### src/rtl/mem_arbiter.sv
// Arbiter sharing one variable-latency memory port between instruction fetch and data access.
// Each access runs IDLE -> REQ -> WAIT; a flushed fetch is aborted or has its response dropped.
module mem_arbiter #(
  parameter int DATA_WIDTH   = 32,
  parameter int STARVE_LIMIT = 4
) (
  input  logic                  clk,
  input  logic                  rst,
  input  logic                  if_req_i,
  input  logic [DATA_WIDTH-1:0] if_addr_i,
  input  logic                  if_flush_i,
  output logic [DATA_WIDTH-1:0] if_rdata_o,
  output logic                  if_valid_o,
  output logic                  if_stall_o,
  input  logic                  dm_req_i,
  input  logic                  dm_we_i,
  input  logic [DATA_WIDTH-1:0] dm_addr_i,
  input  logic [DATA_WIDTH-1:0] dm_wdata_i,
  input  logic [3:0]            dm_be_i,
  output logic [DATA_WIDTH-1:0] dm_rdata_o,
  output logic                  dm_valid_o,
  output logic                  dm_stall_o,
  output logic                  mem_req_o,
  output logic                  mem_we_o,
  output logic [DATA_WIDTH-1:0] mem_addr_o,
  output logic [DATA_WIDTH-1:0] mem_wdata_o,
  output logic [3:0]            mem_be_o,
  input  logic                  mem_gnt_i,
  input  logic                  mem_rvalid_i,
  input  logic [DATA_WIDTH-1:0] mem_rdata_i
);

  localparam int CW = $clog2(STARVE_LIMIT + 1);

  typedef enum logic [1:0] {IDLE = 2'd0, REQ = 2'd1, WAIT = 2'd2} state_t;
  typedef enum logic {OWN_DM = 1'b0, OWN_IF = 1'b1} owner_t;

  // Handshake: mem_req_o is held from REQ entry until the cycle mem_gnt_i is seen high;
  // exactly one mem_rvalid_i follows each grant, and it completes the access in WAIT.
  state_t                state;
  owner_t                owner;
  logic [CW-1:0]         starve_cnt;
  logic                  drop;
  logic                  req_q;
  logic                  we_q;
  logic [DATA_WIDTH-1:0] addr_q;
  logic [DATA_WIDTH-1:0] wdata_q;
  logic [3:0]            be_q;
  logic                  if_wins;
  logic                  resp_if;
  logic                  resp_dm;

  always_comb begin
    if_wins = if_req_i & (~dm_req_i | (starve_cnt == CW'(STARVE_LIMIT)));
    // A flush coinciding with the response also kills that fetch.
    resp_if = (state == WAIT) & mem_rvalid_i & (owner == OWN_IF) & ~drop & ~if_flush_i;
    resp_dm = (state == WAIT) & mem_rvalid_i & (owner == OWN_DM);
  end

  assign if_valid_o  = resp_if;
  assign dm_valid_o  = resp_dm;
  assign if_rdata_o  = resp_if ? mem_rdata_i : '0;
  assign dm_rdata_o  = resp_dm ? mem_rdata_i : '0;
  assign if_stall_o  = if_req_i & ~resp_if;
  assign dm_stall_o  = dm_req_i & ~resp_dm;
  assign mem_req_o   = req_q;
  assign mem_we_o    = we_q;
  assign mem_addr_o  = addr_q;
  assign mem_wdata_o = wdata_q;
  assign mem_be_o    = be_q;

  always_ff @(posedge clk) begin
    if (rst) begin
      state      <= IDLE;
      owner      <= OWN_DM;
      starve_cnt <= '0;
      drop       <= 1'b0;
      req_q      <= 1'b0;
      we_q       <= 1'b0;
      addr_q     <= '0;
      wdata_q    <= '0;
      be_q       <= 4'h0;
    end else begin
      case (state)
        IDLE: begin
          if (if_req_i | dm_req_i) begin
            state <= REQ;
            req_q <= 1'b1;
            if (if_wins) begin
              owner      <= OWN_IF;
              we_q       <= 1'b0;
              addr_q     <= if_addr_i;
              wdata_q    <= '0;
              be_q       <= 4'hF;
              starve_cnt <= '0;
            end else begin
              owner   <= OWN_DM;
              we_q    <= dm_we_i;
              addr_q  <= dm_addr_i;
              wdata_q <= dm_wdata_i;
              be_q    <= dm_be_i;
              if (if_req_i && starve_cnt != CW'(STARVE_LIMIT))
                starve_cnt <= starve_cnt + CW'(1);
            end
          end
        end
        REQ: begin
          if (mem_gnt_i) begin
            // A grant always stands; a simultaneous flush only marks the response for dropping.
            state <= WAIT;
            req_q <= 1'b0;
            drop  <= (owner == OWN_IF) & if_flush_i;
          end else if (owner == OWN_IF && if_flush_i) begin
            state <= IDLE;
            req_q <= 1'b0;
          end
        end
        WAIT: begin
          if (mem_rvalid_i) begin
            state <= IDLE;
            drop  <= 1'b0;
          end else if (owner == OWN_IF && if_flush_i) begin
            drop <= 1'b1;
          end
        end
        default: begin
          state <= IDLE;
          req_q <= 1'b0;
        end
      endcase
    end
  end

endmodule

### config.mk
export PLATFORM = ihp-sg13g2
export DESIGN_NAME = mem_arbiter
export DESIGN_NICKNAME = d
export VERILOG_FILES = /design/src/rtl/mem_arbiter.sv
export SDC_FILE = /design/constraint.sdc
export NUM_CORES = 1
export LEC_CHECK = 0
export BUFFER_PORTS_ARGS = -buffer_cell sg13g2_buf_2
export CAP_MARGIN = 15
export CORE_MARGIN = 20
export CORE_UTILIZATION = 31
export DETAILED_ROUTE_END_ITERATION = 16
export GPL_TIMING_DRIVEN = 0
export SLEW_MARGIN = 20
export SYNTH_ARGS = -nofsm -noshare
export SYNTH_HDL_FRONTEND = slang
export SYNTH_SLANG_ARGS = --single-unit
### constraint.sdc
create_clock -name clk -period 1 [get_ports clk]
set_input_delay 0.15 -clock clk [delete_from_list [all_inputs] [get_ports clk]]
set_output_delay 0.15 -clock clk [all_outputs]
set_load 0.01 [all_outputs]
Word-level counts from Yosys, hierarchy flattened. Index checks and enable logic that the tools add are counted.

Bits in latches: 0. Bits in writable memories: 0. Output and inout bits: 138. Register bits after elaboration: 77. Word-level logic and storage cells: 69. Input port bits: 140. Memories: 0. ROM bits: 0.

Reductions and logical operators: 10. Div/mod/pow operators: 0. Equality and inequality tests: 9. Multipliers: 0. $add $sub $neg: 1. Shift-type cells: 0. Muxes and demuxes: 22. Bitwise operators: 18. Order comparisons: 0.

Operators by type and width (number): 2-to-1 mux 32 bit (4); AND reduction 3 bit (4); AND 1 bit (9); 2-to-1 mux 1 bit (8); 2-to-1 mux 2 bit (4); NOT 1 bit (7); 2-to-1 mux 3 bit (2); != test 2 bit, second input constant (3); != test 3 bit, second input constant (2); case mux 2 bit (3 select lines) (1); 2-to-1 mux 4 bit (1); nonzero test 2 bit (2); adder 3 x 1 -> 3 bit, second input constant (1); == test 3 bit, second input constant (1); != test 3 x 2 -> 1 bit, second input constant (1); case mux 1 bit (3 select lines) (1); == test 2 x 1 -> 1 bit, second input constant (1); == test 2 bit, second input constant (1); logical AND 1 bit (2); zero test 2 bit (1); OR 1 bit (2); case mux 1 bit (2 select lines) (1); AND reduction 2 bit (1).

Logic depth before layout (Yosys ltp). Gate-level depths: netlist (run 1).

Depth after elaboration: 7. Mapped depth: 7.

Worst setup path before layout (run 1). No wires, ideal clock.

Path type: register to output. Start point: register state[1]. End point: output port if_rdata_o[23]. Arrival time: 821 ps. Path slack: 29 ps. Cell stages (with the launch flop): 6. Data required time: 850 ps. Cells stage by stage: dfrbpq_1 -> nor2b_1 -> and4_1 -> buf_8 -> buf_8 -> and2_1.

Longest elaborated chain between the ends: 6.

RTL lines: start: declaration (line 40) `state_t state;`; start signal: assignment (line 74) `state <= IDLE;`; start signal: assignment (line 87) `state <= REQ;`; start signal: assignment (line 110) `state <= WAIT;`; == test 2 bit (line 56) `resp_if = (state == WAIT) & mem_rvalid_i & (owner == OWN_IF) & ~drop & ~if_flush_i;`; AND 1 bit (4 in a row) (line 56); via if_valid_o (line 13) `output logic if_valid_o,`; 2-to-1 mux 32 bit (line 62) `assign if_rdata_o = resp_if ? mem_rdata_i : '0;`; end: declaration (line 12) `output logic [DATA_WIDTH-1:0] if_rdata_o,`.

The timed path passes the listed nets, and every way through them passes these cells.

Final worst setup path (run 1).
Start point: register state[1]. End point: output port if_rdata_o[8].

Longest elaborated chain between the ends: 6.

RTL lines (line): == test 2 bit (56); AND 1 bit (4 in a row) (56); 2-to-1 mux 32 bit (62).

Every way passes these cells.

==> results.tsv, run 1 <==
metric	value	unit
yosysWarnings	1	
fp.dieH	197	um
worstReg2RegStart	state[1]	
grt_max_degree	17	
antenna_found_initial	0	
start_util	32.3	%
routed-via-count	4516	
cts_tree	built	
num_tap_cells	0	
io_buffers	276	
grt_pass1_wl	37000	um
synth_xor_area_share	0.190	%
finalMaxSlewViolations	0	
drive_gt1_share	43.4	%
cts-htree-levels	4	
antenna_cells	0	
worst_slew_pin_slew	0.205	ns
seqCellArea	3780	um2
overflow	0	
ys_seq_area_share	49.4	%
drv_fanout	1	
rr_endpoint	mem_wdata_o[18]	
reg2reg_depth	11	
final_area	12800	um2
min_period_over_period	135	%
multi_input_area	3000	um2
fp.coreArea	23700	um2
path_clk_slew	0.03	ns
io_pins	278	
power	9600	uW
setup.worst_path.class	reg2out	
first_iter_violations	145	
ys.flop_type	dfrbpq_1	
rsz0062_at_grt	true	
vias_per_cell	5.01	
holdPathEnd	mem_addr_o[19]	
max_freq	742	MHz
fill_cells	1343	
synthCells	470	
setup_ws	-0.347	ns
clk_path_buf_depth	2	
synth-simple-area-share	23.1	%
ctsHoldBuffers	0	
cp_data_required_time	0.85	ns
setup_viol	142	
clk_latency	0.29	ns
critPathLaunchType	flip-flop	
cts_buffers	17	
min_path_cells	3	
placed_cell_area	11000	um2
syn2layout_area_growth	67.1	%
routed_wl	25500	um
synth_compound_area_share	15.6	%
synth.area.mux_share	0	%
cp_max_fo	8	
first_global_vias	4803	
rrSetupSlack	-0.28	ns
rows	40	
status	finished with violations	
worstSetupEndpointType	output pin	
synth_comb_area_leader	simple AND/OR/NAND/NOR gates	
drtAntennaViolNets	0	
hold_violations	0	
track_usage	8.70	%
dp_hpwl	21200	um
fin_skew	0.00529	ns
power_density	752	nW/um2
violations	fanout limit, setup timing	
dieArea	38800	um2
maxCapViolations	0	
drtPass1Iterations	6	
place_congestion	0.641	
post_synth.cell_area_avg	16.3	um2
ys_types	30	
cts_root_buffer	buf_8	
hold_class	in2reg	
relSlewSlack	91.8	%
die_w	197	um
peakVddDrop	33.3	mV
drc	0	
wire_per_inst	28.3	um
min_from	dm_addr_i[19]	
fin_nets	1040	
clock-sinks	77	
synth_area	7640	um2
critPathArrivalTime	1.20	ns
cellLeakagePower	0.794	uW
min_period	1.35	ns
synth-seq-cells	77	
[area by class of cell]
| class | instances | area share, % |
|---|---|---|
| flip-flops and latches | 77 | 29.6 |
| repair buffers | 337 | 28.7 |
| multi-input cells | 314 | 23.5 |
| plain buffers | 43 | 6.37 |
| clock buffers | 17 | 5.87 |
| tie cells | 77 | 4.38 |
| inverters | 33 | 1.41 |
| clock inverters | 3 | 0.128 |
[metal layers]
layer | up-vias | GRT usage (%) | wire length [um]
Metal5 | - | 0 | 0
Metal4 | 0 | 0 | 306
Metal2 | 2032 | 20.7 | 13100
Metal1 | 2434 | - | -
Metal3 | 50 | 14.7 | 12100
[critical path, stage by stage, from the launching register on]
cell      delay [ns]
dfrbpq_2        0.18
nor2b_2         0.12
and4_1          0.18
buf_8           0.09
buf_16          0.07
buf_16          0.06
and2_1          0.10
buf_2           0.09
[Yosys cell counts, types with 2 or more instances]
library cell | count | share of area (%)
nand2_1 | 69 | 6.6
and2_1 | 66 | 7.8
nor3_1 | 9 | 1.1
inv_1 | 33 | 2.4
nor2_1 | 7 | 0.66
nand3b_1 | 2 | 0.33
dlygate4sd2_1 | 2 | 0.38
buf_8 | 10 | 3.1
buf_1 | 6 | 0.57
nand2b_1 | 4 | 0.47
buf_16 | 3 | 1.8
a21oi_1 | 65 | 7.7
a21oi_2 | 5 | 0.95
nand3_1 | 33 | 3.9
nor2b_1 | 7 | 0.83
nor2b_2 | 3 | 0.50
dfrbpq_1 | 77 | 49
buf_4 | 9 | 1.7
buf_2 | 15 | 1.8
a221oi_1 | 34 | 6.5
nand4_1 | 2 | 0.28
[stage by stage]
step           util, %  hold WS, ns  TNS, ns  setup WS (ns)  std cells
3_5_place_dp      46.4        0.286   -46.46         -0.716        862
4_1_cts           53.5      0.00444   -30.67         -0.330        900
6_report          53.9       0.0305   -34.51         -0.347        901
3_3_place_gp      45.2        0.286   -10.61         -0.128        822
2_1_floorplan        -        0.236        0         0.0288        546
5_1_grt           53.9      0.00506   -45.41         -0.415        901
[worst max path at each step]
stage | from | endpoint | slack, ns | cells after the start
after floorplan | state[1] | if_rdata_o[23] | 0.03 | 5
after global placement | state[1] | dm_rdata_o[12] | -0.13 | 6
after detailed placement | if_req_i | mem_addr_o[29] | -0.72 | 10
after CTS | state[1] | if_rdata_o[7] | -0.33 | 7
after global routing | state[1] | if_rdata_o[8] | -0.41 | 7
final | state[1] | if_rdata_o[8] | -0.35 | 7
[where the power goes]
group | internal, uW | switching, uW | total [uW]
clock network | 2400 | 1020 | 3420
logic | 853 | 713 | 1570
registers | 4520 | 90.7 | 4610
total | 7770 | 1830 | 9600
[what timing repair did]
action                                 in CTS  in global routing
gates resized for setup                   105                 20
pin swaps                                  84                 14
endpoints found under the hold margin       0                  0
setup buffers                              20                  5
setup endpoints to repair                 142                143
[registers in the layout, summed over array words and instances (netlist names)]
register,count
starve_cnt,3
mem_addr_o,32
state,2
owner,1
mem_req_o,1
mem_we_o,1
mem_be_o,4
drop,1
mem_wdata_o,32
[kinds of logic (layout without fill, tap and decap cells)]
logic type                count (synthesis)  after routing
buffers and inverters                    78            433
xor gates and xnor gates                  1              1
other                                     1             77
and+or+nand+nor                         206            206
DFF                                      77             77
AOI/OAI and AO/OA                       107            107
[cells in the final DEF, fill, tap and decap left out, types with 5 or more instances in the layout]
| cell | netlist | routed |
|---|---|---|
| inv_1 | 33 | 36 |
| buf_16 | 3 | 29 |
| tiehi | 1 | 77 |
| buf_2 | 15 | 291 |
| nand2_1 | 69 | 68 |
| dfrbpq_1 | 77 | 72 |
| nor2_1 | 7 | 7 |
| and2_1 | 66 | 65 |
| a21oi_2 | 5 | 7 |
| dfrbpq_2 | 0 | 5 |
| a21oi_1 | 65 | 63 |
| buf_4 | 9 | 9 |
| nor3_1 | 9 | 9 |
| nand3_1 | 33 | 33 |
| a221oi_1 | 34 | 34 |
| buf_1 | 6 | 27 |
| buf_8 | 10 | 39 |
| nor2b_2 | 3 | 6 |
(Power assumes the default switching activity.)
==> inputs of run 2 (changes only) <==
- MAX_ROUTING_LAYER: default -> Metal4
==> run 2 against run 1 <==
The run still ends with fanout limit, setup timing unresolved. Combinational power about the same. Sequential share of layout area about the same. Cell area about the same. Die area unchanged. Utilization about the same. Worst setup slack improved by 0.0017 ns. Sequential power about the same. Global-route usage increased by 3.4 points. Sequential cell count unchanged. Fmax increased by 0.12%. Register-to-register slack about the same. First-iteration DRC count decreased by 19%. Critical endpoint unchanged. Largest cell class unchanged.
==> results.tsv, run 2 (same netlist as run 1, synthesis figures left out) <==
metric	value	unit	change
status	finished with violations		
violations	fanout limit, setup timing		
track_usage	12.1	%	+3.4 points
grt_pass1_wl	37100	um	+0.19%
final_cell_mix	buf_2, tiehi, dfrbpq_1		
critPathTopFamily	simple AND/OR/NAND/NOR gates		
antenna_cells	0		unchanged
clk_latency	0.29	ns	about the same
fp.dieH	197	um	unchanged
dieArea	38800	um2	unchanged
drtPass1Iterations	4		-2
finish.utilization	53.9	%	about the same
setup_ws	-0.345	ns	+0.00165 ns
worstSetupEndpointType	output pin		
critPathLaunchType	flip-flop		
clk_path_buf_depth	2		unchanged
maxCapViolations	0		unchanged
cts_buffers	17		unchanged
max_freq	743	MHz	+0.12%
fin_nets	1039		-0.096%
grt_max_degree	17		unchanged
start_util	32.3	%	unchanged
min_period_over_period	135	%	-0.17 points
final_common_cell	buf_2		
fill_cells	1342		-0.074%
drtAntennaViolNets	0		unchanged
vias_per_cell	4.97		-0.80%
cts_root_buffer	buf_8		
hold_violations	0		unchanged
syn2layout_area_growth	67.0	%	about the same
setup_viol	142		unchanged
first_global_vias	4841		+0.79%
setup.worst_path.class	reg2out		
multi_input_area	3000	um2	unchanged
cp_max_fo	8		unchanged
overflow	0		unchanged
drive_gt1_share	43.4	%	+0.048 points
dp_hpwl	21200	um	unchanged
hold_class	in2reg		
die_w	197	um	unchanged
fin_skew	0.00551	ns	+0.000228 ns
worst_slew_pin_slew	0.217	ns	+0.0115 ns
crit_chain	nor2b_2 > and4_1 > buf_8 > buf_16 > buf_16 > and2_1 > buf_2		
cts-htree-levels	4		unchanged
first_iter_violations	117		-19%
finalNonFillerCells	900		-0.11%
crit_slowest_cell	dfrbpq_2		
finalMaxSlewViolations	0		unchanged
routed-via-count	4475		-0.91%
fp.coreArea	23700	um2	unchanged
rsz0062_at_grt	true		
wire_per_inst	28.3	um	about the same
drv_fanout	1		unchanged
final_area	12800	um2	about the same
peakVddDrop	33.3	mV	about the same
min_period	1.35	ns	-0.00165 ns
slowest_delay	0.18	ns	about the same
crit_top_cell	buf_16		
relSlewSlack	91.4	%	-0.46 points
routed_wl	25500	um	-0.14%
critPathBufInv	4		unchanged
place_congestion	0.809		+26%
placed_cell_area	11000	um2	unchanged
cts_tree	built		
num_tap_cells	0		unchanged
path_clk_slew	0.03	ns	about the same
antenna_found_initial	0		unchanged
critPathArrivalTime	1.20	ns	about the same
io_buffers	276		unchanged
cp_data_required_time	0.85	ns	about the same
place_inst	862		unchanged
cellLeakagePower	0.794	uW	about the same
io_pins	278		unchanged
power_density	752	nW/um2	about the same
seqCellArea	3780	um2	unchanged
clock-sinks	77		unchanged
drc	0		unchanged
rows	40		unchanged
run 2: cell types whose count changed in the layout (fill, tap and decap cells not counted), sizes merged:
cell | before | now
buf | 395 | 394
run 2: final timing paths:
| path | end | depth (start not counted) | slack [ns] | start |
|---|---|---|---|---|
| max reg2reg | mem_wdata_o[18] | 11 | -0.28 | state[1] |
| max | if_rdata_o[8] | 7 | -0.35 | state[1] |
| min reg2reg | mem_wdata_o[12] | 2 | 0.29 | mem_wdata_o[12] |
| min | mem_wdata_o[24] | 3 | 0.03 | dm_wdata_i[24] |
run 2: per-stage QoR:
step | power [uW] | setup TNS [ns] | hold slack [ns] | worst slack (ns)
4_1_cts | 9660 | -30.67 | 0.00444 | -0.330
5_1_grt | 9970 | -45.29 | 0.00451 | -0.414
6_report | 9600 | -34.19 | 0.0301 | -0.345
3_5_place_dp | 5930 | -46.46 | 0.286 | -0.716
2_1_floorplan | 5270 | 0 | 0.236 | 0.0288
3_3_place_gp | 5860 | -10.61 | 0.286 | -0.128
run 2: timing repair:
action                                  in CTS  in global routing
setup buffers                               20                  4
resized for setup                          105                 20
hold buffers                                 0                  0
pin swaps                                   84                 13
endpoints found under the setup margin     142                143
gates cloned                                 0                  0
run 2: cell type report:
type	count	share of cell area, %
flip-flops and latches	77	29.6
repair buffers	336	28.7
multi-input cells	314	23.5
plain buffers	43	6.37
clock buffers	17	5.87
tie cells	77	4.38
inverters	33	1.41
clock inverters	3	0.128
run 2: routing by layer:
layer	vias up	part of all wire, %	GRT usage, %	wire length, um
Metal1	2434	-	-	-
Metal2	2013	52	20.7	13200
Metal3	28	47	14.7	12100
Metal4	0	0.62	0	158
Metal5	-	0	-	0
run 2: power breakdown:
part,internal (uW),total (uW),switching (uW)
Combinational,853,1560,712
Sequential,4520,4610,90.3
Clock,2400,3420,1020
Total,7770,9600,1830
run 2: worst register-to-register path, stage delays in order, from the launching register on:
cell and delay, ns:
dfrbpq_2 0.18, buf_1 0.08, buf_8 0.08, nor2_2 0.11
buf_1 0.11, nor2b_2 0.12, buf_8 0.09, buf_16 0.07
buf_8 0.07, buf_8 0.07, nand3_1 0.09, a21oi_1 0.08
==> inputs of run 3 (changes only) <==
- CTS_BUF_LIST: default -> sg13g2_buf_4
==> run 3 against run 2 <==
The flow still finishes with violations (fanout limit, setup timing). Clock power is 60% lower. Fmax is 0.33% lower. Worst setup slack worse by 0.0045 ns. Critical endpoint unchanged.
==> results.tsv, run 3 (same netlist as run 1, synthesis figures left out) <==
metric	value	unit	change
syn2layout_area_growth	69.5	%	
tns	-33.82	ns	+0.370 ns
track_usage	12.1	%	+0.073 points
first_iter_violations	160		+37%
antenna_cells	0		unchanged
dp_hpwl	21200	um	unchanged
setup.worst_path.class	reg2out		
die_w	197	um	unchanged
cts_root_buffer	buf_4		
vias_per_cell	4.98		+0.17%
min_period	1.35	ns	+0.00451 ns
fin_skew	0.00946	ns	+0.00395 ns
dp_slack	-0.716	ns	unchanged
drtPass1Iterations	4		unchanged
drtAntennaViolNets	0		unchanged
place_congestion	0.809		unchanged
clk_path_buf_depth	2		unchanged
power_density	591	nW/um2	-21%
fill_cells	1321		-1.6%
maxCapViolations	0		unchanged
cellLeakagePower	0.784	uW	-1.4%
cts-htree-levels	4		unchanged
relSlewSlack	91.3	%	about the same
first_global_vias	4842		+0.021%
dieArea	38800	um2	unchanged
hold_ws	0.0251	ns	-0.00498 ns
drv_fanout	1		unchanged
finalMaxSlewViolations	0		unchanged
routed_wl	26200	um	+2.9%
fp.coreArea	23700	um2	unchanged
hold_violations	0		unchanged
min_period_over_period	135	%	+0.45 points
clk_latency	0.30	ns	about the same
worstSetupEndpointType	output pin		
antenna_found_initial	0		unchanged
setup_ws	-0.350	ns	-0.00451 ns
violations	fanout limit, setup timing		
clock-sinks	77		unchanged
io_pins	278		unchanged
drc	0		unchanged
wire_per_inst	28.0	um	-1.1%
setup_viol	142		unchanged
max_freq	741	MHz	-0.33%
grt_pass1_wl	37100	um	unchanged
critPathLaunchType	flip-flop		
finalNonFillerCells	936		+4.0%
cp_data_required_time	0.85	ns	about the same
io_buffers	276		unchanged
num_tap_cells	0		unchanged
drive_gt1_share	42.4	%	-1.0 points
final_cell_mix	buf_2, tiehi, dfrbpq_1		
critPathArrivalTime	1.20	ns	about the same
rows	40		unchanged
start_util	32.3	%	unchanged
cts_buffers	17		unchanged
peakVddDrop	16.3	mV	-51%
rsz0062_at_grt	true		
finish.utilization	54.7	%	+0.81 points
overflow	0		unchanged
final_common_cell	buf_2		
routed-via-count	4662		+4.2%
status	finished with violations		
cp_max_fo	8		unchanged
cts_tree	built		
worst_slew_pin_slew	0.218	ns	+0.00143 ns
fp.dieH	197	um	unchanged
hold_class	in2reg		
path_clk_slew	0.04	ns	about the same
fin_nets	1075		+3.5%
place_inst	862		unchanged
grt_max_degree	17		unchanged
[run 3: path summary, 6_finish.rpt]
check,startpoint,to,slack (ns),depth (start not counted)
worst max-delay path,state[1],if_rdata_o[8],-0.35,7
worst min-delay path,dm_addr_i[19],mem_addr_o[19],0.03,3
worst max register to register,state[1],mem_addr_o[7],-0.29,10
worst min register to register,mem_wdata_o[12],mem_wdata_o[12],0.30,2
[run 3: layout make-up]
| type | instances | area, um2 | area share (%) |
|---|---|---|---|
| Multi-Input combinational cell | 314 | 3030 | 23.4 |
| Clock inverter | 3 | 16.3 | 0.126 |
| Inverter | 33 | 180 | 1.39 |
| Timing Repair Buffer | 372 | 4290 | 33.1 |
| Sequential cell | 77 | 3780 | 29.2 |
| Tie cell | 77 | 559 | 4.32 |
| Buffer | 43 | 851 | 6.57 |
| Clock buffer | 17 | 247 | 1.91 |
[run 3: timing repair]
item / CTS / global route
hold buffers: 1 / 34
cloned: 0 / 0
setup buffers: 19 / 5
gates resized for setup: 103 / 35
endpoints found under the setup margin: 142 / 143
endpoints found under the hold margin: 1 / 34
pin swaps: 80 / 39
[run 3: routing by layer]
metal / vias to the layer above / wire length [um] / share of wire (%) / track usage [%]
Metal4: 0 / 233 / 0.89 / 0
Metal3: 46 / 12200 / 46 / 14.6
Metal1: 2502 / - / - / -
Metal5: - / 0 / 0 / -
Metal2: 2114 / 13800 / 53 / 21.1
[run 3: power by group]
group / total, uW / internal (uW) / switching [uW]
Combinational: 1710 / 959 / 746
Sequential: 4590 / 4500 / 89.2
Clock: 1360 / 628 / 729
Total: 7650 / 6090 / 1560
[run 3: per-stage QoR]
step	power, uW	cell area [um2]
6_report	7650	12900
5_1_grt	8000	12900
3_5_place_dp	5930	11000
3_3_place_gp	5860	10700
2_1_floorplan	5270	8190
4_1_cts	7560	12100
[run 3: worst max-delay path, cell delays in order, from the launching register on]
cell and delay [ns]:
dfrbpq_2 0.19, nor2b_2 0.12, and4_1 0.18, buf_8 0.09, buf_16 0.07, buf_16 0.06, and2_1 0.10, buf_2 0.09
